Note: the PDK is modified. The flow below ran on ASAP7 with modified .lib files, in which the cells' delays, pin capacitances and power were randomly rescaled. The results are therefore not those of the original ASAP7. The other PDK files (.lef, .gds, wire RC) are unchanged.

**config.mk**
```make
export PLATFORM = asap7
export DESIGN_NAME = radix4_booth_seq_mult
export DESIGN_NICKNAME = d
export VERILOG_FILES = /design/src/rtl/radix4_booth_seq_mult_pkg.sv /design/src/rtl/radix4_booth_seq_mult_digit_pp.sv /design/src/rtl/radix4_booth_seq_mult.sv
export SDC_FILE = /design/constraint.sdc
export NUM_CORES = 1
export LEC_CHECK = 0
export ABC_AREA = 1
export BUFFER_PORTS_ARGS = -buffer_cell BUFx3_ASAP7_75t_R
export CORE_UTILIZATION = 35
export CORNER = TC
export CTS_BUF_LIST = BUFx8_ASAP7_75t_R
export CTS_CLUSTER_SIZE = 25
export DETAILED_ROUTE_END_ITERATION = 6
export GPL_ROUTABILITY_DRIVEN = 0
export GPL_TIMING_DRIVEN = 0
export PLACE_DENSITY_LB_ADDON = 0.2
export SLEW_MARGIN = 15
export SYNTH_ARGS = -nofsm -noshare
export SYNTH_HDL_FRONTEND = slang
export SYNTH_HIERARCHICAL = 1
export SYNTH_MINIMUM_KEEP_SIZE = 0
export SYNTH_SLANG_ARGS = --single-unit
export TC_NLDM_LIB_FILES = /design/modified/asap7sc7p5t_AO_RVT_TT_nldm_211120.lib /design/modified/asap7sc7p5t_INVBUF_RVT_TT_nldm_220122.lib /design/modified/asap7sc7p5t_OA_RVT_TT_nldm_211120.lib /design/modified/asap7sc7p5t_SIMPLE_RVT_TT_nldm_211120.lib /design/modified/asap7sc7p5t_SEQ_RVT_TT_nldm_220123.lib
export TNS_END_PERCENT = 20
```
**constraint.sdc**
```tcl
# times in ps, capacitances in fF
create_clock -name _clk -period 920 [get_ports _clk]
set_input_delay 92 -clock _clk [delete_from_list [all_inputs] [get_ports _clk]]
set_output_delay 92 -clock _clk [all_outputs]
set_load 2 [all_outputs]
```
**src/rtl/radix4_booth_seq_mult_pkg.sv**
```systemverilog
// Shared types and helpers for the radix-4 Booth sequential multiplier.
package booth_mult_pkg;

    // Controller states: waiting for operands, retiring digits, holding the product
    typedef enum logic [1:0] {
        IDLE = 2'd0,
        CALC = 2'd1,
        DONE = 2'd2
    } state_t;

    // Number of radix-4 Booth digits needed for an n-bit operand extended to n+2 bits
    function automatic int digit_count(input int n);
        return n / 2 + 1;
    endfunction

endpackage

```
**src/rtl/radix4_booth_seq_mult_digit_pp.sv**
```systemverilog
// Radix-4 Booth digit encoder and partial-product row generator.
// The row is returned in one's-complement form for negative digits; the
// caller adds the correction bit at the row LSB to complete the negation.
module booth_digit_pp #(
    parameter int XW = 14
) (
    input  logic [2:0]    bits,
    input  logic [XW-1:0] x_ext,
    output logic [XW:0]   row,
    output logic          corr
);

    // Decode the three multiplier bits into a signed multiple of X
    always_comb begin
        logic [XW:0] mag;
        logic        neg;
        mag = '0;
        neg = 1'b0;
        case (bits)
            3'b001, 3'b010: mag = {x_ext[XW-1], x_ext};
            3'b011:         mag = {x_ext, 1'b0};
            3'b100: begin
                mag = {x_ext, 1'b0};
                neg = 1'b1;
            end
            3'b101, 3'b110: begin
                mag = {x_ext[XW-1], x_ext};
                neg = 1'b1;
            end
            default:        mag = '0;
        endcase
        row  = neg ? ~mag : mag;
        corr = neg;
    end

endmodule

```
**src/rtl/radix4_booth_seq_mult.sv**
```systemverilog
// Sequential radix-4 Booth multiplier: one digit per cycle, valid/ready
// handshakes on both sides, synchronous flush.
module radix4_booth_seq_mult
    import booth_mult_pkg::*;
#(
    parameter int NUMBER_OF_BITS = 12
) (
    input  logic                        _clk,
    input  logic                        _rstN,
    input  logic                        _validIn,
    output logic                        _readyOut,
    input  logic [NUMBER_OF_BITS-1:0]   _xin,
    input  logic [NUMBER_OF_BITS-1:0]   _yin,
    input  logic                        _signedMode,
    input  logic                        _flushIn,
    output logic                        _validOut,
    input  logic                        _readyIn,
    output logic [2*NUMBER_OF_BITS-1:0] _productOut,
    output logic                        _busyOut
);

    // NUMBER_OF_BITS must be even and at least 4 so every digit window fits.
    localparam int N  = NUMBER_OF_BITS;
    localparam int XW = N + 2;
    localparam int AW = 2 * N + 2;
    localparam int D  = digit_count(N);
    localparam int CW = $clog2(D + 1);
    localparam logic [CW-1:0] LAST_DIGIT = CW'(D - 1);

    state_t          state_reg;
    logic [XW-1:0]   x_reg;
    logic [XW-1:0]   y_reg;
    logic [CW-1:0]   cnt_reg;
    logic [AW-1:0]   acc_reg;
    logic            ready_reg;
    logic            valid_reg;
    logic            busy_reg;

    logic [XW:0]     y_pad;
    logic [2:0]      digit_bits;
    logic [XW:0]     row;
    logic            corr;
    logic [AW-1:0]   row_ext;
    logic [AW-1:0]   addend;
    logic [XW-1:0]   x_ext_in;
    logic [XW-1:0]   y_ext_in;

    // Extend incoming operands by two bits so unsigned values stay positive under Booth recoding
    always_comb begin
        x_ext_in = _signedMode ? {{2{_xin[N-1]}}, _xin} : {2'b00, _xin};
        y_ext_in = _signedMode ? {{2{_yin[N-1]}}, _yin} : {2'b00, _yin};
    end

    // Select the current digit window (2i+1, 2i, 2i-1) with an implicit zero below bit 0
    always_comb begin
        y_pad      = {y_reg, 1'b0};
        digit_bits = 3'(y_pad >> {cnt_reg, 1'b0});
    end

    booth_digit_pp #(
        .XW (XW)
    ) u_digit_pp (
        .bits  (digit_bits),
        .x_ext (x_reg),
        .row   (row),
        .corr  (corr)
    );

    // Sign-extend the row, complete the negation and place it at weight 4^i
    always_comb begin
        row_ext = {{(AW - XW - 1){row[XW]}}, row};
        addend  = (row_ext + AW'(corr)) << {cnt_reg, 1'b0};
    end

    // Controller, digit counter and accumulator with registered handshake outputs
    always_ff @(posedge _clk or negedge _rstN) begin
        if (!_rstN) begin
            state_reg <= IDLE;
            x_reg     <= '0;
            y_reg     <= '0;
            cnt_reg   <= '0;
            acc_reg   <= '0;
            ready_reg <= 1'b1;
            valid_reg <= 1'b0;
            busy_reg  <= 1'b0;
        end else begin
            case (state_reg)
                IDLE: begin
                    if (_validIn) begin
                        x_reg     <= x_ext_in;
                        y_reg     <= y_ext_in;
                        cnt_reg   <= '0;
                        acc_reg   <= '0;
                        state_reg <= CALC;
                        ready_reg <= 1'b0;
                        busy_reg  <= 1'b1;
                    end
                end
                CALC: begin
                    if (_flushIn) begin
                        state_reg <= IDLE;
                        acc_reg   <= '0;
                        cnt_reg   <= '0;
                        ready_reg <= 1'b1;
                        busy_reg  <= 1'b0;
                        valid_reg <= 1'b0;
                    end else begin
                        acc_reg <= acc_reg + addend;
                        cnt_reg <= cnt_reg + 1'b1;
                        if (cnt_reg == LAST_DIGIT) begin
                            state_reg <= DONE;
                            busy_reg  <= 1'b0;
                            valid_reg <= 1'b1;
                        end
                    end
                end
                DONE: begin
                    if (_flushIn || _readyIn) begin
                        state_reg <= IDLE;
                        acc_reg   <= '0;
                        cnt_reg   <= '0;
                        ready_reg <= 1'b1;
                        valid_reg <= 1'b0;
                    end
                end
                default: begin
                    state_reg <= IDLE;
                    ready_reg <= 1'b1;
                    valid_reg <= 1'b0;
                    busy_reg  <= 1'b0;
                end
            endcase
        end
    end

    assign _readyOut   = ready_reg;
    assign _validOut   = valid_reg;
    assign _busyOut    = busy_reg;
    assign _productOut = valid_reg ? acc_reg[2*N-1:0] : '0;

endmodule
```
**asap7_excerpts/config.mk**
```make
# From asap7/config.mk (excerpt)
# A value set with ?= is a default, which the design's own settings replace.
export DONT_USE_CELLS          = *x1p*_ASAP7* *xp*_ASAP7*
export DONT_USE_CELLS          += SDF* ICG*
export IO_PLACER_H             ?= M4
export IO_PLACER_V             ?= M5
export MIN_ROUTING_LAYER       ?= M2
export MIN_CLK_ROUTING_LAYER   ?= M4
export MAX_ROUTING_LAYER       ?= M7
```
**asap7_excerpts/tech.lef**
```lef
# From asap7/lef/asap7_tech_1x_201209.lef (excerpt)
LAYER M2
  TYPE ROUTING ;
  DIRECTION HORIZONTAL ;
  WIDTH 0.018 ;
  PITCH 0.045 0.036 ;
END M2
LAYER M3
  TYPE ROUTING ;
  DIRECTION VERTICAL ;
  PITCH 0.036 ;
  WIDTH 0.018 ;
END M3
LAYER M4
  TYPE ROUTING ;
  DIRECTION HORIZONTAL ;
  PITCH 0.048 ;
  WIDTH 0.024 ;
END M4
LAYER M5
  TYPE ROUTING ;
  DIRECTION VERTICAL ;
  PITCH 0.048 ;
  WIDTH 0.024 ;
END M5
LAYER M6
  TYPE ROUTING ;
  DIRECTION HORIZONTAL ;
  PITCH 0.064 ;
  WIDTH 0.032 ;
END M6
LAYER M7
  TYPE ROUTING ;
  DIRECTION VERTICAL ;
  PITCH 0.064 ;
  WIDTH 0.032 ;
  TYPE ROUTING ;
  DIRECTION VERTICAL ;
END M7
# From asap7/lef/asap7sc7p5t_28_R_1x_220121a.lef (excerpt)
SITE asap7sc7p5t
  CLASS CORE ;
  SIZE 0.054 BY 0.270 ;
END asap7sc7p5t
```
**asap7_excerpts/setRC.tcl**
```tcl
# From asap7/setRC.tcl (excerpt)
# kohm/um and fF/um, for estimates until the routed wires are extracted.
set_layer_rc -layer M2 -resistance 4.62311E-02 -capacitance 1.84542E-01
set_layer_rc -layer M3 -resistance 3.63251E-02 -capacitance 1.53955E-01
set_layer_rc -layer M4 -resistance 2.03083E-02 -capacitance 1.89434E-01
set_layer_rc -layer M5 -resistance 1.93005E-02 -capacitance 1.71593E-01
set_layer_rc -layer M6 -resistance 1.18619E-02 -capacitance 1.76146E-01
set_layer_rc -layer M7 -resistance 1.25311E-02 -capacitance 1.47030E-01
set_wire_rc -signal -resistance 3.23151E-02 -capacitance 1.73323E-01
set_wire_rc -clock -resistance 5.13971E-02 -capacitance 1.44549E-01
```
**asap7_excerpts/modified/cells.lib**
```liberty
/* Modified .lib (not the original ASAP7 values) */
/* An excerpt, not the whole library; the values are the modified ones that the flow read. It holds,
   for a selection of cell families, the type with the most total area after synthesis of run 1.
   Some cells of the worst setup path after layout of run 1 are included. Delay tables are given for
   some arcs of that path, cut to the rows and columns near its slews and loads. Of an arc's
   conditions, only those that set its delay on the path are kept. The other tables are samples, cut
   to their first index points. Units and nominal conditions, the same in each file, are given once.
   Other cells, attributes and tables are omitted. */
/* /design/modified/asap7sc7p5t_AO_RVT_TT_nldm_211120.lib (modified) */
library (asap7sc7p5t_AO_RVT_TT_nldm_211120) {
  delay_model : table_lookup;
  capacitive_load_unit (1,ff);
  leakage_power_unit : "1pW";
  time_unit : "1ps";
  voltage_unit : "1V";
  nom_voltage : 0.7;
  lu_table_template (delay_template_7x7_x1) {
    variable_1 : input_net_transition;
    variable_2 : total_output_net_capacitance;
  }
  power_lut_template (power_template_7x7_x1) {
    variable_1 : input_transition_time;
    variable_2 : total_output_net_capacitance;
  }
  cell (AOI211x1_ASAP7_75t_R) {
    area : 0.17496;
    pin (Y) {
      direction : output;
      function : "(!A1 * !B * !C) + (!A2 * !B * !C)";
      max_capacitance : 46.08;
      timing () {
        related_pin : "C";
        timing_sense : negative_unate;
        timing_type : combinational;
        when : "(!A1 * A2 * !B)";
        cell_fall (delay_template_7x7_x1) {
          index_1 ("10, 20");
          index_2 ("0.72, 1.44");
          values ( \
            "9.12176, 11.5159", \
            "11.8546, 14.8531" \
          );
        }
      }
    }
    pin (A1) {
      direction : input;
      capacitance : 0.845993;
      rise_capacitance : 0.837762;
      fall_capacitance : 0.845993;
    }
    pin (A2) {
      direction : input;
      capacitance : 0.93221;
      rise_capacitance : 0.915952;
      fall_capacitance : 0.93221;
    }
    pin (B) {
      direction : input;
      capacitance : 0.907092;
      rise_capacitance : 0.892972;
      fall_capacitance : 0.907092;
    }
    pin (C) {
      direction : input;
      capacitance : 0.993116;
      rise_capacitance : 0.993116;
      fall_capacitance : 0.992415;
    }
  }
  cell (AOI21x1_ASAP7_75t_R) {
    area : 0.11664;
    leakage_power () {
      value : 135.846;
    }
    pin (Y) {
      direction : output;
      function : "(!A1 * !B) + (!A2 * !B)";
      max_capacitance : 23.04;
      internal_power () {
        related_pin : "B";
        when : "(!A1 * !A2)";
        rise_power (power_template_7x7_x1) {
          index_1 ("5, 10, 20");
          index_2 ("0.36, 0.72, 1.44");
          values ( \
            "0.352583, 0.35807, 0.364764", \
            "0.344598, 0.351421, 0.357594", \
            "0.344233, 0.344149, 0.346291" \
          );
        }
      }
    }
    pin (A1) {
      direction : input;
      capacitance : 1.1459;
      rise_capacitance : 1.13179;
      fall_capacitance : 1.1459;
    }
    pin (A2) {
      direction : input;
      capacitance : 0.992188;
      rise_capacitance : 0.992188;
      fall_capacitance : 0.991339;
    }
    pin (B) {
      direction : input;
      capacitance : 1.1684;
      rise_capacitance : 1.1684;
      fall_capacitance : 1.16637;
    }
  }
}
/* /design/modified/asap7sc7p5t_INVBUF_RVT_TT_nldm_220122.lib (modified) */
library (asap7sc7p5t_INVBUF_RVT_TT_nldm_211120) {
  lu_table_template (delay_template_7x7_x1) {
    variable_1 : input_net_transition;
    variable_2 : total_output_net_capacitance;
  }
  cell (BUFx12f_ASAP7_75t_R) {
    area : 0.26244;
    pin (Y) {
      direction : output;
      function : "A";
      max_capacitance : 368.64;
      timing () {
        related_pin : "A";
        timing_sense : positive_unate;
        timing_type : combinational;
        cell_fall (delay_template_7x7_x1) {
          index_1 ("5, 10, 20");
          index_2 ("5.76, 11.52, 23.04");
          values ( \
            "23.7295, 27.1759, 32.9248", \
            "26.4572, 29.9129, 35.6901", \
            "31.5688, 35.0118, 40.749" \
          );
        }
      }
    }
    pin (A) {
      direction : input;
      capacitance : 2.41317;
      rise_capacitance : 2.41317;
      fall_capacitance : 2.41165;
    }
  }
  cell (BUFx2_ASAP7_75t_R) {
    area : 0.0729;
    leakage_power () {
      value : 242.838;
    }
    pin (Y) {
      direction : output;
      function : "A";
      max_capacitance : 92.16;
    }
    pin (A) {
      direction : input;
      capacitance : 0.550307;
      rise_capacitance : 0.550307;
      fall_capacitance : 0.550257;
    }
  }
  cell (INVx1_ASAP7_75t_R) {
    area : 0.04374;
    leakage_power () {
      value : 57.8094;
    }
    pin (Y) {
      direction : output;
      function : "!A";
      max_capacitance : 46.08;
    }
    pin (A) {
      direction : input;
      capacitance : 0.737714;
      rise_capacitance : 0.737714;
      fall_capacitance : 0.73738;
    }
  }
  cell (INVx3_ASAP7_75t_R) {
    area : 0.0729;
    pin (Y) {
      direction : output;
      function : "!A";
      max_capacitance : 92.16;
      timing () {
        related_pin : "A";
        timing_sense : negative_unate;
        timing_type : combinational;
        cell_rise (delay_template_7x7_x1) {
          index_1 ("40, 80");
          index_2 ("2.88, 5.76");
          values ( \
            "17.0825, 23.2044", \
            "23.0968, 31.5099" \
          );
        }
      }
    }
    pin (A) {
      direction : input;
      capacitance : 2.10256;
      rise_capacitance : 2.10123;
      fall_capacitance : 2.10256;
    }
  }
}
/* /design/modified/asap7sc7p5t_OA_RVT_TT_nldm_211120.lib (modified) */
library (asap7sc7p5t_OA_RVT_TT_nldm_211120) {
  lu_table_template (delay_template_7x7_x1) {
    variable_1 : input_net_transition;
    variable_2 : total_output_net_capacitance;
  }
  cell (OA22x2_ASAP7_75t_R) {
    area : 0.1458;
    pin (Y) {
      direction : output;
      function : "(A1 * B1) + (A1 * B2) + (A2 * B1) + (A2 * B2)";
      max_capacitance : 92.16;
      timing () {
        related_pin : "A2";
        timing_sense : positive_unate;
        timing_type : combinational;
        when : "(!A1 * B1 * !B2)";
        cell_fall (delay_template_7x7_x1) {
          index_1 ("5, 10, 20");
          index_2 ("2.88, 5.76, 11.52");
          values ( \
            "32.6078, 39.4371, 51.2274", \
            "34.131, 40.9616, 52.7511", \
            "37.791, 44.6508, 56.4557" \
          );
        }
      }
    }
    pin (A1) {
      direction : input;
      capacitance : 0.547235;
      rise_capacitance : 0.540577;
      fall_capacitance : 0.547235;
    }
    pin (A2) {
      direction : input;
      capacitance : 0.585863;
      rise_capacitance : 0.585863;
      fall_capacitance : 0.585277;
    }
    pin (B1) {
      direction : input;
      capacitance : 0.500152;
      rise_capacitance : 0.500072;
      fall_capacitance : 0.500152;
    }
    pin (B2) {
      direction : input;
      capacitance : 0.554659;
      rise_capacitance : 0.554659;
      fall_capacitance : 0.547861;
    }
  }
  cell (OAI21x1_ASAP7_75t_R) {
    area : 0.11664;
    leakage_power () {
      value : 222.735;
    }
    pin (Y) {
      direction : output;
      function : "(!A1 * !A2) + (!B)";
      max_capacitance : 46.08;
    }
    pin (A1) {
      direction : input;
      capacitance : 1.1124;
      rise_capacitance : 1.1124;
      fall_capacitance : 1.09705;
    }
    pin (A2) {
      direction : input;
      capacitance : 0.952497;
      rise_capacitance : 0.952497;
      fall_capacitance : 0.952422;
    }
    pin (B) {
      direction : input;
      capacitance : 1.25069;
      rise_capacitance : 1.24855;
      fall_capacitance : 1.25069;
    }
  }
}
/* /design/modified/asap7sc7p5t_SIMPLE_RVT_TT_nldm_211120.lib (modified) */
library (asap7sc7p5t_SIMPLE_RVT_TT_nldm_211120) {
  lu_table_template (delay_template_7x7_x1) {
    variable_1 : input_net_transition;
    variable_2 : total_output_net_capacitance;
  }
  power_lut_template (power_template_7x7_x1) {
    variable_1 : input_transition_time;
    variable_2 : total_output_net_capacitance;
  }
  cell (AND2x2_ASAP7_75t_R) {
    area : 0.08748;
    leakage_power () {
      value : 197.718;
    }
    pin (Y) {
      direction : output;
      function : "(A * B)";
      max_capacitance : 92.16;
      timing () {
        related_pin : "A";
        timing_sense : positive_unate;
        timing_type : combinational;
        cell_rise (delay_template_7x7_x1) {
          index_1 ("5, 10");
          index_2 ("1.44, 2.88");
          values ( \
            "28.4513, 33.6977", \
            "30.2248, 35.4554" \
          );
        }
      }
    }
    pin (A) {
      direction : input;
      capacitance : 0.599324;
      rise_capacitance : 0.599324;
      fall_capacitance : 0.582928;
    }
    pin (B) {
      direction : input;
      capacitance : 0.652639;
      rise_capacitance : 0.652271;
      fall_capacitance : 0.652639;
    }
  }
  cell (MAJx2_ASAP7_75t_R) {
    area : 0.13122;
    leakage_power () {
      value : 312.659;
    }
    pin (Y) {
      direction : output;
      function : "(A * B) + (A * C) + (B * C)";
      max_capacitance : 92.16;
      timing () {
        related_pin : "A";
        timing_sense : positive_unate;
        timing_type : combinational;
        cell_rise (delay_template_7x7_x1) {
          index_1 ("5, 10, 20");
          index_2 ("1.44, 2.88");
          values ( \
            "25.9497, 30.5544", \
            "27.7162, 32.3117", \
            "31.5896, 36.1672" \
          );
        }
      }
    }
    pin (A) {
      direction : input;
      capacitance : 0.73507;
      rise_capacitance : 0.734622;
      fall_capacitance : 0.73507;
    }
    pin (B) {
      direction : input;
      capacitance : 1.38708;
      rise_capacitance : 1.37609;
      fall_capacitance : 1.38708;
    }
    pin (C) {
      direction : input;
      capacitance : 1.17958;
      rise_capacitance : 1.17958;
      fall_capacitance : 1.17856;
    }
  }
  cell (NAND2x1_ASAP7_75t_R) {
    area : 0.08748;
    pin (Y) {
      direction : output;
      function : "(!A) + (!B)";
      max_capacitance : 46.08;
      timing () {
        related_pin : "B";
        timing_sense : negative_unate;
        timing_type : combinational;
        cell_rise (delay_template_7x7_x1) {
          index_1 ("10, 20, 40");
          index_2 ("1.44, 2.88");
          values ( \
            "13.1686, 19.0423", \
            "16.7799, 22.6515", \
            "22.5123, 29.8862" \
          );
        }
      }
    }
    pin (A) {
      direction : input;
      capacitance : 1.12881;
      rise_capacitance : 1.12881;
      fall_capacitance : 1.08753;
    }
    pin (B) {
      direction : input;
      capacitance : 1.12898;
      rise_capacitance : 1.12728;
      fall_capacitance : 1.12898;
    }
  }
  cell (NAND3x1_ASAP7_75t_R) {
    area : 0.16038;
    leakage_power () {
      value : 124.005;
    }
    pin (Y) {
      direction : output;
      function : "(!A) + (!B) + (!C)";
      max_capacitance : 46.08;
      internal_power () {
        related_pin : "C";
        rise_power (power_template_7x7_x1) {
          index_1 ("5, 10, 20");
          index_2 ("0.72, 1.44");
          values ( \
            "0.412957, 0.412917", \
            "0.405146, 0.407094", \
            "0.400777, 0.398842" \
          );
        }
      }
    }
    pin (A) {
      direction : input;
      capacitance : 1.47468;
      rise_capacitance : 1.47344;
      fall_capacitance : 1.47468;
    }
    pin (B) {
      direction : input;
      capacitance : 1.43678;
      rise_capacitance : 1.43678;
      fall_capacitance : 1.37617;
    }
    pin (C) {
      direction : input;
      capacitance : 1.37712;
      rise_capacitance : 1.37712;
      fall_capacitance : 1.31079;
    }
  }
  cell (NOR2x1_ASAP7_75t_R) {
    area : 0.08748;
    leakage_power () {
      value : 96.0135;
    }
    pin (Y) {
      direction : output;
      function : "(!A * !B)";
      max_capacitance : 46.08;
      timing () {
        related_pin : "A";
        timing_sense : negative_unate;
        timing_type : combinational;
        cell_rise (delay_template_7x7_x1) {
          index_1 ("5, 10, 20");
          index_2 ("0.72, 1.44");
          values ( \
            "14.9088, 19.4157", \
            "17.3242, 21.8666", \
            "21.159, 26.2137" \
          );
        }
      }
    }
    pin (A) {
      direction : input;
      capacitance : 0.991346;
      rise_capacitance : 0.954106;
      fall_capacitance : 0.991346;
    }
    pin (B) {
      direction : input;
      capacitance : 1.00701;
      rise_capacitance : 1.00701;
      fall_capacitance : 1.00456;
    }
  }
  cell (OR2x2_ASAP7_75t_R) {
    area : 0.08748;
    pin (Y) {
      direction : output;
      function : "(A) + (B)";
      max_capacitance : 92.16;
      timing () {
        related_pin : "B";
        timing_sense : positive_unate;
        timing_type : combinational;
        cell_rise (delay_template_7x7_x1) {
          index_1 ("10, 20, 40");
          index_2 ("1.44, 2.88");
          values ( \
            "21.9318, 25.8032", \
            "25.6842, 29.4536", \
            "31.9277, 35.7777" \
          );
        }
      }
    }
    pin (A) {
      direction : input;
      capacitance : 0.567523;
      rise_capacitance : 0.554913;
      fall_capacitance : 0.567523;
    }
    pin (B) {
      direction : input;
      capacitance : 0.583256;
      rise_capacitance : 0.583256;
      fall_capacitance : 0.581906;
    }
  }
  cell (OR3x1_ASAP7_75t_R) {
    area : 0.08748;
    leakage_power () {
      value : 183.743;
    }
    pin (Y) {
      direction : output;
      function : "(A) + (B) + (C)";
      max_capacitance : 46.08;
    }
    pin (A) {
      direction : input;
      capacitance : 0.66249;
      rise_capacitance : 0.66249;
      fall_capacitance : 0.660141;
    }
    pin (B) {
      direction : input;
      capacitance : 0.619429;
      rise_capacitance : 0.606752;
      fall_capacitance : 0.619429;
    }
    pin (C) {
      direction : input;
      capacitance : 0.61975;
      rise_capacitance : 0.60589;
      fall_capacitance : 0.61975;
    }
  }
  cell (TIEHIx1_ASAP7_75t_R) {
    area : 0.04374;
    leakage_power () {
      value : 1.12235;
    }
    pin (H) {
      direction : output;
      function : "1";
    }
  }
  cell (XOR2x2_ASAP7_75t_R) {
    area : 0.16038;
    leakage_power () {
      value : 313.476;
    }
    pin (Y) {
      direction : output;
      function : "(A * !B) + (!A * B)";
      max_capacitance : 92.16;
      timing () {
        related_pin : "A";
        timing_sense : positive_unate;
        timing_type : combinational;
        when : "!B";
        cell_rise (delay_template_7x7_x1) {
          index_1 ("5, 10");
          index_2 ("1.44, 2.88");
          values ( \
            "26.4289, 30.9112", \
            "27.813, 32.2921" \
          );
        }
      }
    }
    pin (A) {
      direction : input;
      capacitance : 1.04055;
      rise_capacitance : 0.948236;
      fall_capacitance : 1.04055;
    }
    pin (B) {
      direction : input;
      capacitance : 1.0984;
      rise_capacitance : 1.0984;
      fall_capacitance : 1.0897;
    }
  }
}
/* /design/modified/asap7sc7p5t_SEQ_RVT_TT_nldm_220123.lib (modified) */
library (asap7sc7p5t_SEQ_RVT_TT_nldm_220123) {
  lu_table_template (delay_template_7x7) {
    variable_1 : input_net_transition;
    variable_2 : total_output_net_capacitance;
  }
  power_lut_template (passive_power_template_7x1) {
    variable_1 : input_transition_time;
  }
  cell (DFFASRHQNx1_ASAP7_75t_R) {
    area : 0.37908;
    leakage_power () {
      value : 441.489;
    }
    pin (QN) {
      direction : output;
      function : "IQN";
      max_capacitance : 46.08;
      timing () {
        related_pin : "CLK";
        timing_sense : non_unate;
        timing_type : rising_edge;
        cell_fall (delay_template_7x7) {
          index_1 ("20, 40");
          index_2 ("0.72, 1.44");
          values ( \
            "56.2375, 61.9526", \
            "61.7823, 67.5043" \
          );
        }
      }
    }
    pin (CLK) {
      direction : input;
      capacitance : 0.476786;
      rise_capacitance : 0.476786;
      fall_capacitance : 0.474929;
      internal_power () {
        when : "(!D * !RESETN * !SETN * !QN)";
        rise_power (passive_power_template_7x1) {
          index_1 ("5, 10, 20");
          values ( \
            "0.331097, 0.327494, 0.321443" \
          );
        }
      }
    }
    pin (D) {
      direction : input;
      capacitance : 0.578529;
      rise_capacitance : 0.578529;
      fall_capacitance : 0.575518;
    }
    pin (RESETN) {
      direction : input;
      capacitance : 0.761984;
      rise_capacitance : 0.761984;
      fall_capacitance : 0.759444;
    }
    pin (SETN) {
      direction : input;
      capacitance : 1.11183;
      rise_capacitance : 1.10956;
      fall_capacitance : 1.11183;
    }
    ff (IQN,IQNN) {
      clear : "!SETN";
      clocked_on : "CLK";
      next_state : "!D";
      preset : "!RESETN";
    }
  }
}
```
The following results are with the modified .lib, not the original.
### Cells and area after synthesis of run 1, for the excerpt's cell types

Cells by type
* DFFASRHQNx1: number 58, total area 21.987 sq um
* AOI21x1: number 126, total area 14.697 sq um
* NAND3x1: number 64, total area 10.264 sq um
* NAND2x1: number 117, total area 10.235 sq um
* OAI21x1: number 87, total area 10.148 sq um
* INVx1: number 193, total area 8.442 sq um
* NOR2x1: number 58, total area 5.074 sq um
* XOR2x2: number 23, total area 3.689 sq um
* AND2x2: number 40, total area 3.499 sq um
* BUFx2: number 21, total area 1.531 sq um
* OR3x1: number 13, total area 1.137 sq um
* AOI211x1: number 5, total area 0.875 sq um
* OR2x2: number 8, total area 0.700 sq um
* OA22x2: number 4, total area 0.583 sq um
* BUFx12f: number 2, total area 0.525 sq um
* MAJx2: number 2, total area 0.262 sq um
* INVx3: number 3, total area 0.219 sq um
* TIEHIx1: number 1, total area 0.044 sq um
* other types (26): number 212, total area 25.150 sq um
* total: number 1037, total area 119.060 sq um

### Cell delays on the worst setup path of the routed design of run 1

Extracted parasitics: loads include the wires, and delays are computed at the effective capacitance, not at the whole load.

* path type: reg2reg
* clock arrival at the launching flip-flop: 84.6 ps

Arcs
* DFFASRHQNx1: arc CLK to QN, transitions rise to fall, wire delay to the input 0.0 ps, slew at the input 22.2 ps, load 1.30 fF, cell delay 61.4 ps, arrival at the output 146.0 ps
* BUFx6f: arc A to Y, transitions fall to fall, wire delay to the input 0.1 ps, slew at the input 25.7 ps, load 6.89 fF, cell delay 37.7 ps, arrival at the output 183.8 ps
* BUFx12f: arc A to Y, transitions fall to fall, wire delay to the input 0.4 ps, slew at the input 19.2 ps, load 6.10 fF, cell delay 31.2 ps, arrival at the output 215.5 ps
* BUFx12f: arc A to Y, transitions fall to fall, wire delay to the input 0.4 ps, slew at the input 13.0 ps, load 4.66 fF, cell delay 27.2 ps, arrival at the output 243.0 ps
* BUFx6f: arc A to Y, transitions fall to fall, wire delay to the input 0.6 ps, slew at the input 11.7 ps, load 3.93 fF, cell delay 27.7 ps, arrival at the output 271.4 ps
* OA21x2: arc A2 to Y, transitions fall to fall, wire delay to the input 0.4 ps, slew at the input 13.8 ps, load 0.76 fF, cell delay 28.3 ps, arrival at the output 300.1 ps
* OA22x2: arc A2 to Y, transitions fall to fall, wire delay to the input 0.1 ps, slew at the input 10.2 ps, load 8.57 fF, cell delay 45.8 ps, arrival at the output 346.0 ps
* INVx3: arc A to Y, transitions fall to rise, wire delay to the input 1.9 ps, slew at the input 44.0 ps, load 3.93 fF, cell delay 19.8 ps, arrival at the output 367.6 ps
* NAND2x2: arc B to Y, transitions rise to fall, wire delay to the input 0.5 ps, slew at the input 23.7 ps, load 11.18 fF, cell delay 25.6 ps, arrival at the output 393.8 ps
* BUFx6f: arc A to Y, transitions fall to fall, wire delay to the input 0.7 ps, slew at the input 42.6 ps, load 4.75 fF, cell delay 42.5 ps, arrival at the output 436.9 ps
* NAND3x2: arc C to Y, transitions fall to rise, wire delay to the input 0.9 ps, slew at the input 17.4 ps, load 3.12 fF, cell delay 22.4 ps, arrival at the output 460.3 ps
* INVx2: arc A to Y, transitions rise to fall, wire delay to the input 0.3 ps, slew at the input 30.2 ps, load 1.00 fF, cell delay 9.9 ps, arrival at the output 470.5 ps
* (+9 left out)
* AOI21x1: arc A1 to Y, transitions fall to rise, wire delay to the input 0.2 ps, slew at the input 41.6 ps, load 1.53 fF, cell delay 20.4 ps, arrival at the output 734.4 ps
* OAI21x1: arc A1 to Y, transitions rise to fall, wire delay to the input 0.3 ps, slew at the input 28.4 ps, load 2.78 fF, cell delay 21.5 ps, arrival at the output 756.1 ps
* NAND2x1: arc B to Y, transitions fall to rise, wire delay to the input 0.3 ps, slew at the input 30.7 ps, load 2.86 fF, cell delay 26.4 ps, arrival at the output 782.8 ps
* INVx2: arc A to Y, transitions rise to fall, wire delay to the input 0.2 ps, slew at the input 34.9 ps, load 5.53 fF, cell delay 21.9 ps, arrival at the output 804.8 ps
* NAND2x2: arc A to Y, transitions fall to rise, wire delay to the input 0.3 ps, slew at the input 26.8 ps, load 2.83 fF, cell delay 20.7 ps, arrival at the output 825.9 ps
* BUFx3: arc A to Y, transitions rise to rise, wire delay to the input 0.2 ps, slew at the input 22.5 ps, load 1.06 fF, cell delay 29.8 ps, arrival at the output 855.9 ps
* AOI211x1: arc C to Y, transitions rise to fall, wire delay to the input 0.1 ps, slew at the input 11.6 ps, load 0.58 fF, cell delay 9.1 ps, arrival at the output 865.1 ps
* AO21x2: arc A1 to Y, transitions fall to fall, wire delay to the input 0.0 ps, slew at the input 27.0 ps, load 5.11 fF, cell delay 37.5 ps, arrival at the output 902.6 ps
* AOI21x1: arc A1 to Y, transitions fall to rise, wire delay to the input 1.7 ps, slew at the input 25.4 ps, load 2.27 fF, cell delay 20.4 ps, arrival at the output 924.7 ps
* OR2x2: arc B to Y, transitions rise to rise, wire delay to the input 0.3 ps, slew at the input 26.8 ps, load 1.02 fF, cell delay 26.7 ps, arrival at the output 951.8 ps
* AOI21x1: arc A2 to Y, transitions rise to fall, wire delay to the input 0.1 ps, slew at the input 11.4 ps, load 0.76 fF, cell delay 9.2 ps, arrival at the output 961.1 ps
* INVx1: arc A to Y, transitions fall to rise, wire delay to the input 0.1 ps, slew at the input 15.4 ps, load 0.63 fF, cell delay 9.8 ps, arrival at the output 970.9 ps

* arrival time: 971.0 ps
* required time: 988.0 ps
* slack: 17.0 ps

The following results are with the modified .lib, not the original.
==> tab_implementation.tex, run 1 <==
\begin{tabular}{lr}
\hline
Metric & Value \\
\hline
\multicolumn{2}{l}{\textbf{Route}} \\
Vias & 9048 \\
Wire length after detailed routing & 2780 um \\
Number of antenna-violating nets in the routed design & 0 \\
Via-per-instance ratio & 6.62 \\
Routed wire length per instance & 2.03 um \\
Router iterations before antenna repair & 4 \\
Initial DRC count & 146 \\
DRC Markers & 0 \\
\multicolumn{2}{l}{\textbf{Floorplan}} \\
Effective utilization at floorplan & 0.352 \\
Io pins & 57 \\
Area of the core & 338 um\^{}2 \\
Die footprint & 418 um\^{}2 \\
FP Rows & 68 \\
Die span in y & 20.4 um \\
Die Span X & 20.4 um \\
\multicolumn{2}{l}{\textbf{Placement}} \\
Total of buffers placed on input and output ports & 56 \\
Setup Slack @ Placement & -88.0 ps \\
Placed Area & 132 um\^{}2 \\
Sum of net half-perimeters after detailed placement & 2240 um \\
Placed instance count & 1288 \\
\multicolumn{2}{l}{\textbf{Finish}} \\
Synthesis-to-finish area growth & 21.8\% \\
Final cell count without fillers & 1367 \\
Filler cells & 1826 \\
Ant. Diodes & 0 \\
Flip-flop count of the largest register, all copies and words added & 24 \\
Total number of nets in the final design & 1257 \\
Share of cells above drive strength 1 & 0.330 \\
Post-route cell area & 145 um\^{}2 \\
\multicolumn{2}{l}{\textbf{Logic synthesis}} \\
Prevailing post-synth register cell & DFFASRHQNx1\_ASAP7\_75t\_R \\
Cell variety after synth & 44 \\
Share of the synthesized area in the top cell type & 0.185 \\
Ranking of synthesized cells by area & DFFASRHQNx1\_ASAP7\_75t\_R (18\%), AOI21x1\_ASAP7\_75t\_R (12\%), NAND3x1\_ASAP7\_75t\_R (8.6\%) \\
Cell area after technology mapping & 119 um\^{}2 \\
Mean instance size in the synthesized netlist & 0.115 um\^{}2 \\
Basic-gate share of the synthesized area counting and, or, nand and nor cells & 0.325 \\
Area share of fa/ha/maj cells after synthesis & 0.00514 \\
Fraction of registers with async set or reset after synthesis & 1.00 \\
Number of standard cells after synthesis & 1037 \\
Xor/xnor share of the synthesized area & 0.0337 \\
Post-synthesis compound-gate area fraction & 0.320 \\
Sequential element share of the synthesized area & 0.185 \\
Largest family of logic cells by synthesized area & simple AND/OR/NAND/NOR gates \\
Post-synthesis sequential element count & 58 \\
Cell taking the most area after synthesis & DFFASRHQNx1\_ASAP7\_75t\_R \\
Synth Warn \# & 33 \\
\multicolumn{2}{l}{\textbf{Timing}} \\
Worst slew margin relative to its limit & 0.648 \\
Final setup slack of the worst path & 17.0 ps \\
Unrepaired setup endpoints after global routing & true \\
Final setup skew & 6.55 ps \\
Hold slack final & 13.5 ps \\
Total count of hold-check failures in the final report & 0 \\
Slew at the pin with the worst max-slew slack & 113 ps \\
Period Utilization, post-route & 0.982 \\
Max-slew violations & 0 \\
Highest attainable clock frequency & 1.11 GHz \\
Final critical-path required period & 903 ps \\
Setup violators final & 0 \\
\multicolumn{2}{l}{\textbf{Global route}} \\
Global-route congestion overflow total & 0 \\
Wire length of the first global-routing pass & 4350 um \\
Global-route total usage across every layer & 0.0837 \\
Vias in the first global route & 8378 \\
Pin count of the biggest net entering global routing & 25 \\
\multicolumn{2}{l}{\textbf{Critical path}} \\
Category of the worst setup path capture point & flip-flop \\
Delay contributed by the slowest stage of the critical path & 61 ps \\
Critical R2R Capture & acc\_reg[18] \\
Type of the worst setup path & reg -> reg \\
Depth of the most critical reg-to-reg path & 32 \\
Worst reg-to-reg setup slack & 17 ps \\
Required time reported for the critical path endpoint & 988 ps \\
Critical path's slowest cell & DFFASRHQNx1\_ASAP7\_75t\_R \\
Crit path top cell by count & NAND2x2\_ASAP7\_75t\_R \\
Startpoint of the worst register-to-register path & cnt\_reg[0] \\
Worst Path Arrival & 971 ps \\
Type of origin of the critical path & flip-flop \\
Maximum fanout count along the critical path & 7 \\
\multicolumn{2}{l}{\textbf{Clocking}} \\
Maximum buffer depth of the clock tree & 2 \\
Clock buffers created by TritonCTS & 9 \\
CTS tree & built \\
Clock tree root buffer cell & BUFx8\_ASAP7\_75t\_R \\
Worst skew pair latency & 87 ps \\
CTS H-Tree Depth & 3 \\
CTS Sinks & 58 \\
Worst-path clk slew & 26 ps \\
\multicolumn{2}{l}{\textbf{Flow run}} \\
Max Cap Violations & 0 \\
\multicolumn{2}{l}{\textbf{Status}} \\
Result of the run & complete, no violations \\
\multicolumn{2}{l}{\textbf{Hold path}} \\
Class of the most critical hold timing path & in -> async \\
\hline
\end{tabular}
## worst max-delay path by stage
| stage | to | slack [ps] | cells after the start | start |
|---|---|---|---|---|
| after global routing | acc_reg[20] | -15 | 36 | cnt_reg[0] |
| after floorplan | acc_reg[21] | 1 | 31 | cnt_reg[0] |
| after global placement | acc_reg[21] | -83 | 31 | cnt_reg[0] |
| after detailed placement | acc_reg[12] | -88 | 33 | cnt_reg[0] |
| after CTS | acc_reg[20] | 0.6 | 30 | cnt_reg[1] |
| final | acc_reg[18] | 17 | 32 | cnt_reg[0] |
## cell usage in the layout (no fill, tap or decap), drive strengths merged
cell type / n
OR2: 8
OA21: 17
AO32: 5
AOI21: 126
BUF: 179
AOI211: 5
DFFASRHQN: 58
TIEHI: 58
AND3: 5
AO21: 71
AND2: 42
OAI21: 87
INV: 223
AO31: 2
MAJ: 3
AO22: 8
NAND3: 72
OA22: 4
NAND2: 140
OR3: 13
XOR2: 23
FA: 1
NOR2: 67
XNOR2: 2
AOI22: 6
AO221: 3
OAI22: 3
## cell families after synthesis
kind of cell	Yosys count
and+or+nand+nor	347
adders and majority gates	4
other	1
xor gates and xnor gates	25
DFF	58
buffers and inverters	265
AOI/OAI and AO/OA	337
## worst max-delay path: cells and delay by family, from the launching register on
family | cells | cell delay, ps
compound gates | 12 | 299
buf+inv | 11 | 276
flops | 1 | 61
simple gates | 9 | 235
## per-layer routing
metal  vias to the layer above  track usage  routed length (um)
M5                           0       0.0180                  53
M2                        5095        0.202                1200
M7                           -            0                   0
M6                           0            0                   0
M3                         293        0.167                1370
M4                          40       0.0192                 152
M1                        3620            -                   -
## cell type report
| cell class | count | area (um^2) | area share |
|---|---|---|---|
| clock inverter | 6 | 0.437 | 0.00302 |
| inverter | 217 | 10.2 | 0.0706 |
| clock buffer | 10 | 1.75 | 0.0121 |
| tie | 58 | 2.54 | 0.0175 |
| buffer | 42 | 6.71 | 0.0462 |
| sequential | 58 | 22.0 | 0.152 |
| multi-input combinational | 713 | 84.7 | 0.584 |
| timing repair buffer | 127 | 12.7 | 0.0875 |
| tap | 136 | 3.97 | 0.0273 |
## synth_stat cells (3+ instances only)
master                   instances
NAND3x1_ASAP7_75t_R             64
OR3x1_ASAP7_75t_R               13
INVx3_ASAP7_75t_R                3
AO22x1_ASAP7_75t_R               8
NAND2x1_ASAP7_75t_R            117
OR2x2_ASAP7_75t_R                8
INVx1_ASAP7_75t_R              193
AOI21x1_ASAP7_75t_R            126
DFFASRHQNx1_ASAP7_75t_R         58
BUFx2_ASAP7_75t_R               21
AOI22x1_ASAP7_75t_R              6
XOR2x2_ASAP7_75t_R              23
OAI21x1_ASAP7_75t_R             87
AO21x1_ASAP7_75t_R              71
AO32x1_ASAP7_75t_R               5
AND3x1_ASAP7_75t_R               5
OA21x2_ASAP7_75t_R              17
NAND2x2_ASAP7_75t_R             23
BUFx3_ASAP7_75t_R                7
NOR2x2_ASAP7_75t_R               9
NAND3x2_ASAP7_75t_R              8
OAI22x1_ASAP7_75t_R              3
INVx2_ASAP7_75t_R               19
BUFx4f_ASAP7_75t_R               3
BUFx6f_ASAP7_75t_R               9
NOR2x1_ASAP7_75t_R              58
AO221x1_ASAP7_75t_R              3
AND2x2_ASAP7_75t_R              40
AOI211x1_ASAP7_75t_R             5
OA22x2_ASAP7_75t_R               4
## stage by stage
stage / setup TNS (ps) / util
4_1_cts: 0 / 0.413
3_3_place_gp: -1039 / 0.387
3_5_place_dp: -1122 / 0.389
2_1_floorplan: 0 / -
5_1_grt: -107 / 0.429
6_report: 0 / 0.429
## what timing repair did
item,4_1_cts,5_1_grt
endpoints found under the hold margin,0,0
pin swaps,37,66
hold buffers,0,0
setup buffers,33,31
gates resized for setup,62,43
cloned,4,1
setup endpoints to repair,16,12
Power of run 1 is not shown: default switching activity piles up to over one toggle a cycle in this logic, so the estimate is an artifact.
==> inputs of run 2 (changes only) <==
- CORE_UTILIZATION: 35 -> 57
- CTS_CLUSTER_SIZE: 25 -> unset
The following results are with the modified .lib, not the original.
==> tab_implementation.tex, run 2 (same netlist as run 1, synthesis figures left out) <==
\begin{tabular}{lr}
\hline
Metric & Value \\
\hline
\multicolumn{2}{l}{\textbf{Route}} \\
DRC Markers & 0 (unchanged) \\
Routed length on M2 & 964 um (-20\%) \\
Wire length after detailed routing & 2620 um (-5.5\%) \\
Router iterations before antenna repair & 4 (unchanged) \\
Routed length on M3 & 1420 um (+3.7\%) \\
Routed wire length per instance & 1.97 um (-3.2\%) \\
WL M4 & 211 um (+39\%) \\
Vias & 9263 (+2.4\%) \\
Number of antenna-violating nets in the routed design & 0 (unchanged) \\
Via-per-instance ratio & 6.94 (+4.9\%) \\
Initial DRC count & 140 (-4.1\%) \\
\multicolumn{2}{l}{\textbf{Critical path}} \\
Maximum fanout count along the critical path & 7 (unchanged) \\
Crit path top cell by count & NAND2x2\_ASAP7\_75t\_R \\
Type of the worst setup path & reg -> reg \\
Required time reported for the critical path endpoint & 987 ps (about the same) \\
Category of the worst setup path capture point & flip-flop \\
Type of origin of the critical path & flip-flop \\
Critical path's slowest cell & DFFASRHQNx1\_ASAP7\_75t\_R \\
Delay contributed by the slowest stage of the critical path & 62 ps (about the same) \\
Worst Path Arrival & 981 ps (+10 ps) \\
\multicolumn{2}{l}{\textbf{Clocking}} \\
Post-cts hold buffer count & 0 (unchanged) \\
Worst skew pair latency & 86 ps (-2 ps) \\
CTS tree & built \\
Clock buffers created by TritonCTS & 9 (unchanged) \\
Worst-path clk slew & 27 ps (about the same) \\
Clock tree root buffer cell & BUFx8\_ASAP7\_75t\_R \\
Maximum buffer depth of the clock tree & 2 (unchanged) \\
CTS H-Tree Depth & 3 (unchanged) \\
CTS Sinks & 58 (unchanged) \\
\multicolumn{2}{l}{\textbf{Floorplan}} \\
FP Rows & 53 (-22\%) \\
Effective utilization at floorplan & 0.577 (+0.225) \\
Die Span X & 16.5 um (-20\%) \\
Area of the core & 206 um\^{}2 (-39\%) \\
Io pins & 57 (unchanged) \\
Die footprint & 271 um\^{}2 (-35\%) \\
Die span in y & 16.5 um (-20\%) \\
\multicolumn{2}{l}{\textbf{Timing}} \\
Worst slew margin relative to its limit & 0.646 (-0.00192) \\
Hold slack final & 8.84 ps (-4.67 ps) \\
Highest attainable clock frequency & 1.09 GHz (-1.2\%) \\
Total negative slack & 0 ps (unchanged) \\
Max-slew violations & 0 (unchanged) \\
Period Utilization, post-route & 0.994 (+0.0122) \\
Final critical-path required period & 914 ps (+11.3 ps) \\
Unrepaired setup endpoints after global routing & true \\
Setup violators final & 0 (unchanged) \\
Slew at the pin with the worst max-slew slack & 113 ps (+0.614 ps) \\
Total count of hold-check failures in the final report & 0 (unchanged) \\
Final setup slack of the worst path & 5.76 ps (-11.3 ps) \\
Final setup skew & 5.78 ps (-0.770 ps) \\
\multicolumn{2}{l}{\textbf{Flow run}} \\
Max Cap Violations & 0 (unchanged) \\
\multicolumn{2}{l}{\textbf{Global route}} \\
Global-route congestion overflow total & 0 (unchanged) \\
Wire length of the first global-routing pass & 4080 um (-6.1\%) \\
Vias in the first global route & 8311 (-0.80\%) \\
Global-route total usage across every layer & 0.119 (+0.0349) \\
Pin count of the biggest net entering global routing & 26 (+4.0\%) \\
\multicolumn{2}{l}{\textbf{Finish}} \\
Filler cells & 1062 (-42\%) \\
Multi-input gate area & 84.4 um\^{}2 (-0.43\%) \\
Share of cells above drive strength 1 & 0.321 (-0.00897) \\
Ant. Diodes & 0 (unchanged) \\
Synthesis-to-finish area growth & 20.4\% \\
Leading cell type in the layout, fill and taps excluded & INVx1\_ASAP7\_75t\_R \\
Commonest cells after routing, fill and taps aside & INVx1\_ASAP7\_75t\_R (179), AOI21x1\_ASAP7\_75t\_R (126), BUFx3\_ASAP7\_75t\_R (106) \\
Sequential cell area & 22.0 um\^{}2 (unchanged) \\
Flip-flop count of the largest register, all copies and words added & 24 (unchanged) \\
Total number of nets in the final design & 1254 (-0.24\%) \\
\multicolumn{2}{l}{\textbf{Status}} \\
Result of the run & complete, no violations \\
\multicolumn{2}{l}{\textbf{Placement}} \\
Total of buffers placed on input and output ports & 56 (unchanged) \\
Sum of net half-perimeters after detailed placement & 2030 um (-9.6\%) \\
Setup Slack @ Placement & -81.9 ps (+6.06 ps) \\
\multicolumn{2}{l}{\textbf{Hold path}} \\
Class of the most critical hold timing path & in -> async \\
\hline
\end{tabular}
-- run 2: final timing paths --
kind / slack (ps) / endpoint / start / cells past startpoint
setup / recovery: 6 / acc_reg[15] / cnt_reg[0] / 32
hold / removal: 9 / acc_reg[12] / _rstN / 1
setup reg to reg: 6 / acc_reg[15] / cnt_reg[0] / 32
hold reg to reg: 68 / _readyOut / _readyOut / 2
max in group asynchronous: 769 / x_reg[11] / _rstN / 3
min in group _clk: 30 / y_reg[6] / _yin[6] / 2
-- run 2: metal layers --
metal / up-vias / part of all wire / GRT usage
M3: 430 / 0.54 / 0.259
M1: 3616 / - / -
M7: - / 0 / 0
M6: 0 / 0 / 0
M4: 35 / 0.080 / 0.0241
M2: 5182 / 0.37 / 0.274
M5: 0 / 0.011 / 0.0150
-- run 2: critical path: cells and delay by family (launching register included) --
family | cells | cell delay, ps
AOI/OAI and AO/OA | 8 | 207
xor gates and xnor gates | 2 | 89
buffers and inverters | 11 | 286
DFF | 1 | 62
and+or+nand+nor | 11 | 241
-- run 2: area by class of cell --
| class | count | share of cell area |
|---|---|---|
| Buffer | 40 | 0.0447 |
| Multi-Input combinational cell | 713 | 0.588 |
| Sequential cell | 58 | 0.153 |
| Timing Repair Buffer | 126 | 0.0878 |
| Tie cell | 58 | 0.0177 |
| Tap cell | 106 | 0.0216 |
| Inverter | 217 | 0.0714 |
| Clock buffer | 9 | 0.0110 |
| Clock inverter | 7 | 0.00417 |
-- run 2: what timing repair did --
action	4_1_cts	5_1_grt
setup buffers	32	30
pin swaps	33	71
gates resized for setup	60	42
endpoints found under the setup margin	16	12
gates cloned	4	2
-- run 2: metrics by stage --
step | instance area (um^2) | util | std cells
final | 143 | 0.695 | 1334
after global routing | 143 | 0.695 | 1334
after CTS | 139 | 0.673 | 1307
after detailed placement | 131 | 0.633 | 1258
after global placement | 130 | 0.630 | 1256
after floorplan | 122 | - | 1094
Power of run 2 is left out for the same reason.
